File: config.mk
export PLATFORM = ihp-sg13g2
export DESIGN_NAME = rec_calc_seq
export DESIGN_NICKNAME = d
export VERILOG_FILES = /design/src/rtl/rec_calc_seq.sv
export SDC_FILE = /design/constraint.sdc
export NUM_CORES = 1
export LEC_CHECK = 0
export BUFFER_PORTS_ARGS = -buffer_cell sg13g2_buf_2
export CORE_UTILIZATION = 42
export DETAILED_ROUTE_END_ITERATION = 10
export PLACE_DENSITY_LB_ADDON = 0.08
export RECOVER_POWER = 25
export SLEW_MARGIN = 5
export SYNTH_ARGS = -nofsm -noshare
export SYNTH_HDL_FRONTEND = slang
export SYNTH_SLANG_ARGS = --single-unit
File: constraint.sdc
create_clock -name clk -period 1.2 [get_ports clk]
set_input_delay 0.24 -clock clk [delete_from_list [all_inputs] [get_ports clk]]
set_output_delay 0.24 -clock clk [all_outputs]
set_load 0.02 [all_outputs]
File: src/rtl/rec_calc_seq.sv
// rec_calc_seq: command sequencer for the rec_calc accumulator.
// Commands {clr, op, val, hold} are queued in a small FIFO. They are replayed one at a time onto
// calc_valA/calc_op/calc_reset. The accumulator result is returned on a valid/ready response port.
// Optional feature macro: REC_CALC_SEQ_CYCLES_EN adds rsp_cycles, which counts cycles per command.

module rec_calc_seq #(
    parameter int unsigned WIDTH = 17,
    parameter int unsigned OPW   = 4,
    parameter int unsigned DEPTH = 4,
    parameter int unsigned HOLDW = 8
) (
    input  logic             clk,
    input  logic             reset_n,
    input  logic             cmd_valid,
    output logic             cmd_ready,
    input  logic             cmd_clr,
    input  logic [OPW-1:0]   cmd_op,
    input  logic [WIDTH-1:0] cmd_val,
    input  logic [HOLDW-1:0] cmd_hold,
    output logic [WIDTH-1:0] calc_valA,
    output logic [OPW-1:0]   calc_op,
    output logic             calc_reset,
    input  logic [WIDTH-1:0] calc_result,
    output logic             rsp_valid,
    input  logic             rsp_ready,
    output logic [WIDTH-1:0] rsp_result,
    output logic             busy
`ifdef REC_CALC_SEQ_CYCLES_EN
    ,
    output logic [15:0]      rsp_cycles
`endif
);

    localparam int unsigned AW = $clog2(DEPTH);
    localparam int unsigned EW = 1 + OPW + WIDTH + HOLDW;

    typedef enum logic [2:0] {
        StIdle,
        StClr,
        StDrive,
        StCapture,
        StResp
    } state_e;

    state_e             r_state;
    state_e             w_state_d;

    logic [EW-1:0]      r_mem [DEPTH];
    logic [AW:0]        r_wr_ptr;
    logic [AW:0]        r_rd_ptr;

    logic [OPW-1:0]     r_op;
    logic [WIDTH-1:0]   r_val;
    logic [HOLDW-1:0]   r_cnt;
    logic [WIDTH-1:0]   r_rsp_result;

    logic               w_full;
    logic               w_empty;
    logic               w_push;
    logic               w_pop;
    logic [EW-1:0]      w_head;
    logic               w_head_clr;
    logic [OPW-1:0]     w_head_op;
    logic [WIDTH-1:0]   w_head_val;
    logic [HOLDW-1:0]   w_head_hold;

    logic [WIDTH-1:0]   w_valA;
    logic [OPW-1:0]     w_op;
    logic               w_clr_pulse;
    logic               w_rsp_valid;

    // Extra pointer bit distinguishes full from empty when the index bits match.
    assign w_full  = (r_wr_ptr[AW] != r_rd_ptr[AW]) &&
                     (r_wr_ptr[AW-1:0] == r_rd_ptr[AW-1:0]);
    assign w_empty = (r_wr_ptr == r_rd_ptr);
    assign w_push  = cmd_valid && !w_full;
    assign w_pop   = (r_state == StIdle) && !w_empty;

    assign w_head = r_mem[r_rd_ptr[AW-1:0]];
    assign {w_head_clr, w_head_op, w_head_val, w_head_hold} = w_head;

    // Command storage; contents are don't-care until written, so no reset is needed.
    always_ff @(posedge clk) begin
        if (w_push) begin
            r_mem[r_wr_ptr[AW-1:0]] <= {cmd_clr, cmd_op, cmd_val, cmd_hold};
        end
    end

    // Next-state and per-state bus drive.
    always_comb begin
        w_state_d   = r_state;
        w_valA      = '0;
        w_op        = '0;
        w_clr_pulse = 1'b0;
        w_rsp_valid = 1'b0;
        unique case (r_state)
            StIdle: begin
                if (!w_empty) begin
                    w_state_d = w_head_clr ? StClr : StDrive;
                end
            end
            StClr: begin
                w_clr_pulse = 1'b1;
                w_state_d   = StDrive;
            end
            StDrive: begin
                w_valA = r_val;
                w_op   = r_op;
                if (r_cnt == '0) begin
                    w_state_d = StCapture;
                end
            end
            StCapture: begin
                // Operand stays on the bus while the registered result settles.
                w_valA    = r_val;
                w_op      = r_op;
                w_state_d = StResp;
            end
            StResp: begin
                w_rsp_valid = 1'b1;
                if (rsp_ready) begin
                    w_state_d = StIdle;
                end
            end
            default: w_state_d = StIdle;
        endcase
    end

    // FSM state, FIFO pointers, working command and response capture.
    always_ff @(posedge clk or negedge reset_n) begin
        if (!reset_n) begin
            r_state      <= StIdle;
            r_wr_ptr     <= '0;
            r_rd_ptr     <= '0;
            r_op         <= '0;
            r_val        <= '0;
            r_cnt        <= '0;
            r_rsp_result <= '0;
        end else begin
            r_state <= w_state_d;
            if (w_push) begin
                r_wr_ptr <= r_wr_ptr + 1'b1;
            end
            if (w_pop) begin
                r_rd_ptr <= r_rd_ptr + 1'b1;
                r_op     <= w_head_op;
                r_val    <= w_head_val;
                r_cnt    <= w_head_hold;
            end
            if ((r_state == StDrive) && (r_cnt != '0)) begin
                r_cnt <= r_cnt - 1'b1;
            end
            if (r_state == StCapture) begin
                r_rsp_result <= calc_result;
            end
        end
    end

`ifdef REC_CALC_SEQ_CYCLES_EN
    logic [15:0] r_cycles;

    // Cycles from the pop cycle through CAPTURE inclusive, saturating.
    always_ff @(posedge clk or negedge reset_n) begin
        if (!reset_n) begin
            r_cycles <= '0;
        end else if (w_pop) begin
            r_cycles <= 16'd1;
        end else if (((r_state == StClr) || (r_state == StDrive) || (r_state == StCapture)) &&
                     (r_cycles != 16'hFFFF)) begin
            r_cycles <= r_cycles + 16'd1;
        end
    end

    assign rsp_cycles = r_cycles;
`endif

    // rec_calc is held in reset for as long as this block is.
    assign calc_reset = !reset_n || w_clr_pulse;
    assign calc_valA  = w_valA;
    assign calc_op    = w_op;
    assign rsp_valid  = w_rsp_valid;
    assign rsp_result = r_rsp_result;
    assign cmd_ready  = !w_full;
    assign busy       = (r_state != StIdle) || !w_empty;

endmodule

==> results of run 1 <==
==> area by class of cell <==
cell class | count | share of cell area, %
Multi-Input combinational cell | 292 | 26.7
Tie cell | 120 | 4.49
Sequential cell | 175 | 44.2
Clock inverter | 15 | 0.421
Inverter | 11 | 0.318
Clock buffer | 49 | 7.75
Timing Repair Buffer | 210 | 16.1
==> kinds of logic after synthesis <==
group / synth area share (%)
AO/OA/AOI/OAI: 1.27
multiplexers: 27.9
flip-flops: 59.6
AND/OR/NAND/NOR: 5.67
other: 0.0504
buffers and inverters: 4.68
XOR/XNOR: 0.908
==> flip-flops by register name, indices dropped and copies added, names as in the netlist <==
name        flops
r_state         3
r_mem         120
r_wr_ptr        3
r_op            4
rsp_result     17
r_rd_ptr        3
r_cnt           8
r_val          17
==> metrics by stage <==
step | util (%) | hold slack, ns | setup WS (ns) | instances
global route | 57.9 | 0.0329 | -0.280 | 872
floorplan | - | 0.268 | 0.0453 | 639
finish | 57.9 | 0.0615 | -0.193 | 872
detailed placement | 49.7 | 0.310 | -0.144 | 778
global placement | 49.7 | 0.307 | -0.132 | 778
CTS | 56.4 | 0.0351 | -0.218 | 858
==> layer usage <==
metal,part of all wire [%],wire length [um],up-vias,GRT usage (%)
Metal5,0,0,-,0
Metal4,0.93,242,0,0.0453
Metal1,-,-,2651,-
Metal2,54,14100,2279,17.3
Metal3,45,11800,45,12.0
==> critical path, delay by kind of cell (launching register included) <==
family                 cells  cell delay [ns]
XOR/XNOR                   1             0.10
buffers and inverters      3             0.27
flip-flops                 1             0.19
AND/OR/NAND/NOR            2             0.23
==> cells in the final DEF, fill, tap and decap left out, types with 3 or more instances in the layout <==
cell and instances:
buf_16 36, and2_1 12, o21ai_1 6, and3_1 9
buf_1 49, nand4_1 7, xnor2_1 8, buf_2 92
and2_2 11, nand2b_1 3, mux2_1 158, nand3_1 6
buf_4 13, tiehi 120, inv_1 25, mux4_1 30
buf_8 68, a221oi_1 7, nor3_1 6, dfrbpq_1 167
or3_1 5, dfrbpq_2 8, a21oi_1 3
==> worst max path at each step <==
stage / start / endpoint
after floorplan: r_rd_ptr[0]$_DFFE_PN0P_ / r_op[0]$_DFFE_PN0P_
after global placement: r_rd_ptr[0]$_DFFE_PN0P_ / r_op[2]$_DFFE_PN0P_
after detailed placement: r_state[1]$_DFFE_PN0P_ / r_cnt[7]$_DFFE_PN0P_
after CTS: r_wr_ptr[1]$_DFFE_PN0P_ / busy
after global routing: r_wr_ptr[0]$_DFFE_PN0P_ / busy
final: r_rd_ptr[2]$_DFFE_PN0P_ / busy
==> report_power, final <==
| group | switching [mW] | internal, mW |
|---|---|---|
| sequential | 1.02 | 12.1 |
| combinational | 3.72 | 6.66 |
| clock | 1.90 | 3.99 |
| total | 6.64 | 22.7 |
==> what timing repair did <==
action                     4_1_cts  5_1_grt
hold endpoints to repair         1        0
setup buffers                   18       15
gates resized for setup         63       40
pin swaps                       13        7
hold buffers                     1        0
setup endpoints to repair      140      175
==> results.tsv, run 1 <==
metric	value	unit
status	finished, violations left	
failed_checks	fanout limit, setup timing	
synthCells	520	
first_pass_iters	4	
r2r_start	r_rd_ptr[2]$_DFFE_PN0P_	
r2r_end	r_mem[2][3]$_DFFE_PP_	
postSynthAreaPerCell	27.7	um^2
cap_violations	0	
yosys-top-cells-area	dfrbpq_1 60%, mux2_1 20%, mux4_1 7.9%, buf_8 2.5%, and2_1 1.4%	
initial_core_util	42.9	%
h-tree-depth	5	
crit_chain	xnor2_1, buf_1, and3_2, buf_8, nand2_2, buf_8	
cts_buffers	49	
setup_ws	-0.193	ns
hold_path.startpoint	calc_result[11]	
cp-end-kind	output pin	
crit_path_frequent_cell	buf_8	
coreArea	33500	um^2
drt_iter0_drc	228	
drcViolationCount	0	
drv_slew	0	
hold_end	rsp_result[11]$_DFFE_PN0P_	
tns	-10.78	ns
synthFlopType	dfrbpq_1	
cp.required	0.96	ns
finish.instance_area	19400	um^2
post_drt_wl_per_cell	29.9	um
clkTransAtPathRegs	0.03	ns
ys_ff_latch	175	
ant_nets	0	
grt_max_degree	17	
drt-total-wl	26100	um
portBuffers	92	
gr-usage-all-layers	7.21	%
area_delta_synth_final	34.8	%
reg2reg_depth	9	
synth_top_area_share	59.6	%
synth_most_common_cell	dfrbpq_1	
overflow	0	
cts_buffer_depth	3	
ys_seq_area_share	59.6	%
drv_fanout	1	
multiInputGateArea	5170	um^2
cp.arrival	1.15	ns
tightest_slew	0.250	ns
cts_tree	done	
root_buffer	buf_8	
gp_congestion	0.478	
vdd_drop_max	0.0178	V
antenna_found_initial	0	
fill_cells	1667	
fmax	718	MHz
timing.slew.headroom	90.0	%
regArea	8590	um^2
cts_sinks	175	
die_h	220	um
grt_pass1_vias	5562	
slowest_stage	dfrbpq_2	
rsz0062_at_grt	true	
grt_pass1_wl	40100	um
total_power	29.4	mW
place_hpwl	19000	um
hold_viol	0	
period_minus_slack	1.39	ns
fp.dieW	220	um
cpPeakStageDelay	0.19	ns
drive_gt1_share	27.2	%
dieArea	48500	um^2
power_density	1510	nW/um^2
crit_fanout	2	
n_antenna_cell	0	
layout.nets	910	
synth_area	14400	um^2
row_count	48	
synth_warnings	1	
hold_depth	2	
cp-start-kind	register	
synth_common_cells	175 x dfrbpq_1, 158 x mux2_1, 30 x mux4_1, 23 x and2_1	
vias_per_cell	5.71	
fin_crit_sh	116	%
path_class	reg -> out	
place_area	16600	um^2
yosysTopAreaCell	dfrbpq_1	
finalClockSkew	0.00477	ns
leakage	1060	nW
clock_latency	0.37	ns
vias	4975	
hold_path.class	in -> reg	
synth_cell_types	32	
taps	0	
ios	93	
regToRegSetupSlack	-0.13	ns
finalSetupViolCount	144	
No activity file was read; power rests on OpenSTA's default activity.
==> inputs of run 2 (changes only) <==
CORE_UTILIZATION = 40   (was 42)
==> run 2 against run 1 <==
Effect of this change: the run still ends with fanout limit, setup timing unresolved; non-clock buffer count is 6 lower; hold slack worse by 0.020 ns; final cell count is 0.69% lower; critical path type unchanged; flip-flop and latch count stayed put; routed wire length is 5.4% lower; sequential power hardly changed; cell area is 1.4% lower; count of clock-buffer cells in the layout stayed put; die area is 4.2% higher.
==> results.tsv, run 2 (synthesized netlist as in run 1, its figures left out) <==
metric	value	unit	change
placedCellCount	769		-1.2%
crit_chain	xnor2_1, buf_1, and3_2, nand2_2, buf_8		
hold_path.class	in -> reg		
die_h	225	um	+2.1%
vias_per_cell	5.60		-1.9%
tns	-5.52	ns	+5.26 ns
cpPeakStageDelay	0.19	ns	about the same
ant_nets	0		unchanged
cts_buffers	49		unchanged
failed_checks	fanout limit, setup timing		
largest_reg_flops	120		unchanged
h-tree-depth	5		unchanged
taps	0		unchanged
setup_ws	-0.129	ns	+0.0634 ns
n_antenna_cell	0		unchanged
drv_fanout	1		unchanged
initial_core_util	41.1	%	-1.8 points
drt_iter0_drc	129		-43%
grt_max_degree	17		unchanged
fin_crit_sh	111	%	-5.3 points
grt_pass1_wl	38700	um	-3.5%
gp_congestion	0.520		+8.8%
post_drt_wl_per_cell	28.5	um	-4.8%
dieArea	50500	um^2	+4.2%
portBuffers	92		unchanged
clkTransAtPathRegs	0.03	ns	about the same
first_pass_iters	4		unchanged
area_delta_synth_final	33.0	%	
hold_viol	0		unchanged
slowest_stage	dfrbpq_2		
cp.required	0.96	ns	about the same
cp-start-kind	register		
cap_violations	0		unchanged
cp-end-kind	output pin		
path_buf_inv	2		-1
drive_gt1_share	25.8	%	-1.4 points
drt-total-wl	24700	um	-5.4%
power_density	1510	nW/um^2	-0.20%
status	finished, violations left		
cts_sinks	175		unchanged
wl_metal2	12800	um	-8.9%
coreArea	35000	um^2	+4.5%
period_minus_slack	1.33	ns	-0.0634 ns
stdcell_count	866		-0.69%
path_class	reg -> out		
timing.slew.headroom	89.5	%	-0.53 points
tightest_slew	0.263	ns	+0.0132 ns
finalSetupViolCount	112		-22%
drcViolationCount	0		unchanged
antenna_found_initial	0		unchanged
holdWs	0.0418	ns	-0.0197 ns
row_count	49		+2.1%
leakage	1160	nW	+9.4%
gr-usage-all-layers	6.61	%	-0.60 points
wl_metal4	113	um	-53%
vias	4849		-2.5%
layout.nets	904		-0.66%
drv_slew	0		unchanged
root_buffer	buf_8		
vdd_drop_max	0.0334	V	+88%
final_common_cell	dfrbpq_1		
grt_pass1_vias	5611		+0.88%
cp.arrival	1.09	ns	-0.06 ns
fmax	752	MHz	+4.8%
cts_tree	done		
critical-path-top-delay-family	simple AND/OR/NAND/NOR gates		
rsz0062_at_grt	true		
cts_buffer_depth	3		unchanged
place_hpwl	18100	um	-4.7%
wl_metal3	11800	um	-0.30%
finalClockSkew	0.00347	ns	-0.00130 ns
fp.dieW	225	um	+2.1%
crit_fanout	2		unchanged
ios	93		unchanged
clock_latency	0.37	ns	about the same
overflow	0		unchanged
final_cell_mix	167 x dfrbpq_1, 158 x mux2_1, 120 x tiehi		
## run 2: cell types whose count changed in the layout (fill, tap and decap cells not counted), moves of 2 or more
cell	before	now
and2_1	12	18
buf_16	36	32
buf_4	13	11
buf_2	92	94
buf_8	68	66
and2_2	11	5
## run 2: power by group
part           total [mW]  switching [mW]  internal [mW]
combinational        9.97            3.56           6.41
sequential           13.1            1.01           12.1
clock                5.86            1.86           3.99
total                28.9            6.44           22.5
## run 2: final cells by class
cell class | count | area [um^2]
clock buffers | 49 | 1500
tie cells | 120 | 871
clock inverters | 15 | 81.6
repair buffers | 204 | 2880
flip-flops and latches | 175 | 8590
inverters | 11 | 59.9
fillers | 1821 | 15900
multi-input cells | 292 | 5160
## run 2: timing repair
item / in CTS / in global routing
endpoints found under the setup margin: 99 / 179
hold buffers: 0 / 0
pin swaps: 16 / 12
gates resized for setup: 58 / 46
setup buffers: 25 / 22
## run 2: per-stage QoR
step / utilization, % / power [mW] / cell area [um^2] / setup slack [ns]
after floorplan: - / 19.1 / 15300 / 0.0453
after global placement: 46.6 / 21.2 / 16300 / -0.0339
after detailed placement: 46.6 / 21.4 / 16300 / -0.0405
after CTS: 53.1 / 28.4 / 18600 / -0.169
after global routing: 54.7 / 30.3 / 19100 / -0.213
final: 54.7 / 28.9 / 19100 / -0.129
## run 2: path summary, 6_finish.rpt
path                                              start                     end  slack (ns)  depth (start not counted)
worst max register to register  r_wr_ptr[1]$_DFFE_PN0P_   r_mem[0][3]$_DFFE_PP_       -0.06                          9
max in group asynchronous                       reset_n    r_cnt[6]$_DFFE_PN0P_        0.50                          3
worst min-delay path                          rsp_ready  r_state[2]$_DFFE_PN0P_        0.04                          2
worst min register to register    r_val[15]$_DFFE_PN0P_   r_val[15]$_DFFE_PN0P_        0.31                          1
min in group asynchronous                       reset_n     r_op[1]$_DFFE_PN0P_        0.26                          1
worst max-delay path            r_rd_ptr[2]$_DFFE_PN0P_                    busy       -0.13                          5
## run 2: per-layer routing
layer | track usage (%) | share of wire [%] | vias up
Metal1 | - | - | 2632
Metal2 | 15.3 | 52 | 2186
Metal3 | 11.5 | 48 | 31
Metal4 | 0 | 0.46 | 0
Metal5 | 0 | 0 | -
## run 2: worst reg2reg max path: cells and delay by family, from the launching register on
family,cells,stage delay (ns)
xor+xnor,1,0.11
flops,1,0.18
buf+inv,5,0.53
simple gates,2,0.14
mux,1,0.16
==> inputs of run 3 (changes only) <==
--- a/config.mk
+++ b/config.mk
@@ -7,4 +7,5 @@
 export LEC_CHECK = 0
 export BUFFER_PORTS_ARGS = -buffer_cell sg13g2_buf_2
+export CORE_MARGIN = 22
 export CORE_UTILIZATION = 40
 export DETAILED_ROUTE_END_ITERATION = 10
==> constraint.sdc (replaced) <==
create_clock -name clk -period 1.2 [get_ports clk]
set_input_delay 0.12 -clock clk [delete_from_list [all_inputs] [get_ports clk]]
set_output_delay 0.12 -clock clk [all_outputs]
set_load 0.02 [all_outputs]
==> run 3 against run 2 <==
Effect of this change: the run still ends with fanout limit, setup timing unresolved; setup slack gained 0.068 ns; combinational power hardly changed; critical endpoint is now r_mem[3][4]$_DFFE_PP_; sequential power about the same; highest routed layer unchanged; routed wire length rose by 8.4%; critical path depth increased by 4.
==> results.tsv, run 3 (synthesized netlist as in run 1, its figures left out) <==
metric	value	unit	change
status	finished, violations left		
failed_checks	fanout limit, setup timing		
vias	5043		+4.0%
finalSetupViolCount	84		-25%
root_buffer	buf_8		
drcViolationCount	0		unchanged
clock_latency	0.37	ns	about the same
finish.instance_area	20000	um^2	+4.4%
h-tree-depth	5		unchanged
crit_fanout	5		+3
wl_metal2	14400	um	+12%
place_area	16300	um^2	-0.16%
portBuffers	92		unchanged
fmax	793	MHz	+5.4%
leakage	1180	nW	+2.2%
ios	93		unchanged
setup_ws	-0.0612	ns	+0.0681 ns
power_density	1460	nW/um^2	-3.2%
cp.arrival	1.51	ns	+0.42 ns
cp-start-kind	register		
final_common_cell	dfrbpq_1		
cts_buffers	49		unchanged
cp.required	1.45	ns	+0.49 ns
wl_metal3	12300	um	+4.6%
die_h	234	um	+4.0%
place_hpwl	19100	um	+5.3%
grt_pass1_wl	41300	um	+6.8%
drive_gt1_share	24.0	%	-1.7 points
path_class	reg -> reg		
fp.dieW	234	um	+4.0%
regArea	8580	um^2	about the same
hold_viol	0		unchanged
drv_fanout	1		unchanged
coreArea	35800	um^2	+2.3%
wl_metal4	110	um	-2.7%
post_drt_wl_per_cell	29.5	um	+3.5%
grt_pass1_vias	5803		+3.4%
first_pass_iters	4		unchanged
clkTransAtPathRegs	0.03	ns	about the same
largest_reg_flops	120		unchanged
drv_slew	0		unchanged
period_minus_slack	1.26	ns	-0.0681 ns
final_cell_mix	171 x dfrbpq_1, 158 x mux2_1, 120 x tiehi		
n_antenna_cell	0		unchanged
timing.slew.headroom	87.3	%	-2.2 points
dieArea	54600	um^2	+8.2%
finalClockSkew	0.00462	ns	+0.00115 ns
rsz0062_at_grt	true		
vdd_drop_max	0.0216	V	-35%
tightest_slew	0.318	ns	+0.0549 ns
vias_per_cell	5.56		-0.70%
antenna_found_initial	0		unchanged
cp-end-kind	register		
fin_crit_sh	105	%	-5.7 points
overflow	0		unchanged
holdWs	0.277	ns	+0.235 ns
area_delta_synth_final	38.8	%	
total_power	29.2	mW	+1.1%
cap_violations	0		unchanged
cts_sinks	175		unchanged
initial_core_util	40.2	%	-0.92 points
multiInputGateArea	5160	um^2	about the same
fill_cells	1793		-1.5%
gp_congestion	0.525		+0.92%
drt-total-wl	26800	um	+8.4%
taps	0		unchanged
drt_iter0_drc	117		-9.3%
hold_path.class	in -> reg		
row_count	50		+2.0%
cts_tree	done		
ant_nets	0		unchanged
grt_max_degree	17		unchanged
layout.nets	945		+4.5%
gr-usage-all-layers	6.61	%	-0.0076 points
cts_buffer_depth	3		unchanged
run 3: critical path, cell delays in order (launching register included):
cell	delay, ns
dfrbpq_2	0.18
xnor2_1	0.10
buf_1	0.08
nand3b_1	0.15
buf_4	0.12
nand4_1	0.05
buf_4	0.12
buf_8	0.10
buf_8	0.08
mux2_1	0.15
run 3: cell type report:
class                      instances  share of cell area [%]
clock buffer                      49                    7.53
clock inverter                    15                   0.409
inverter                          11                   0.300
multi-input combinational        292                    25.8
sequential                       175                    42.9
tie                              120                    4.36
timing repair buffer             245                    18.6
run 3: path summary, 6_finish.rpt:
kind	end	startpoint	slack (ns)	depth (start not counted)
setup / recovery	r_mem[3][4]$_DFFE_PP_	r_rd_ptr[2]$_DFFE_PN0P_	-0.06	9
setup reg to reg	r_mem[3][4]$_DFFE_PP_	r_rd_ptr[2]$_DFFE_PN0P_	-0.06	9
min in group asynchronous	r_state[1]$_DFFE_PN0P_	reset_n	0.41	2
hold / removal	r_state[2]$_DFFE_PN0P_	rsp_ready	0.28	3
max in group asynchronous	r_val[4]$_DFFE_PN0P_	reset_n	0.14	4
hold reg to reg	r_mem[3][25]$_DFFE_PP_	r_mem[3][25]$_DFFE_PP_	0.31	1
run 3: power breakdown:
part / switching (mW) / total (mW) / internal (mW)
sequential: 1.01 / 13.1 / 12.1
combinational: 3.69 / 10.2 / 6.55
clock: 1.92 / 5.91 / 3.99
run 3: per-stage QoR:
step | utilization [%] | setup WS (ns) | instances | setup TNS (ns)
final | 55.8 | -0.0612 | 907 | -2.47
after CTS | 54.0 | -0.0879 | 899 | -1.37
after detailed placement | 45.5 | -0.0546 | 766 | -2.56
after floorplan | - | 0.0453 | 639 | 0
after global placement | 45.5 | -0.0273 | 766 | -0.426
after global routing | 55.8 | -0.165 | 907 | -14.48
run 3: repair_timing:
| action | in CTS | in global routing |
|---|---|---|
| setup buffers | 19 | 9 |
| pin swaps | 13 | 6 |
| hold endpoints to repair | 141 | 0 |
| gates resized for setup | 58 | 46 |
| endpoints found under the setup margin | 137 | 177 |
| hold buffers | 50 | 0 |
run 3: metal layers:
| layer | part of all wire, % | up-vias | global-route usage [%] |
|---|---|---|---|
| Metal5 | 0 | - | 0 |
| Metal4 | 0.41 | 0 | 0 |
| Metal3 | 46 | 26 | 11.0 |
| Metal2 | 54 | 2304 | 16.0 |
| Metal1 | - | 2713 | - |
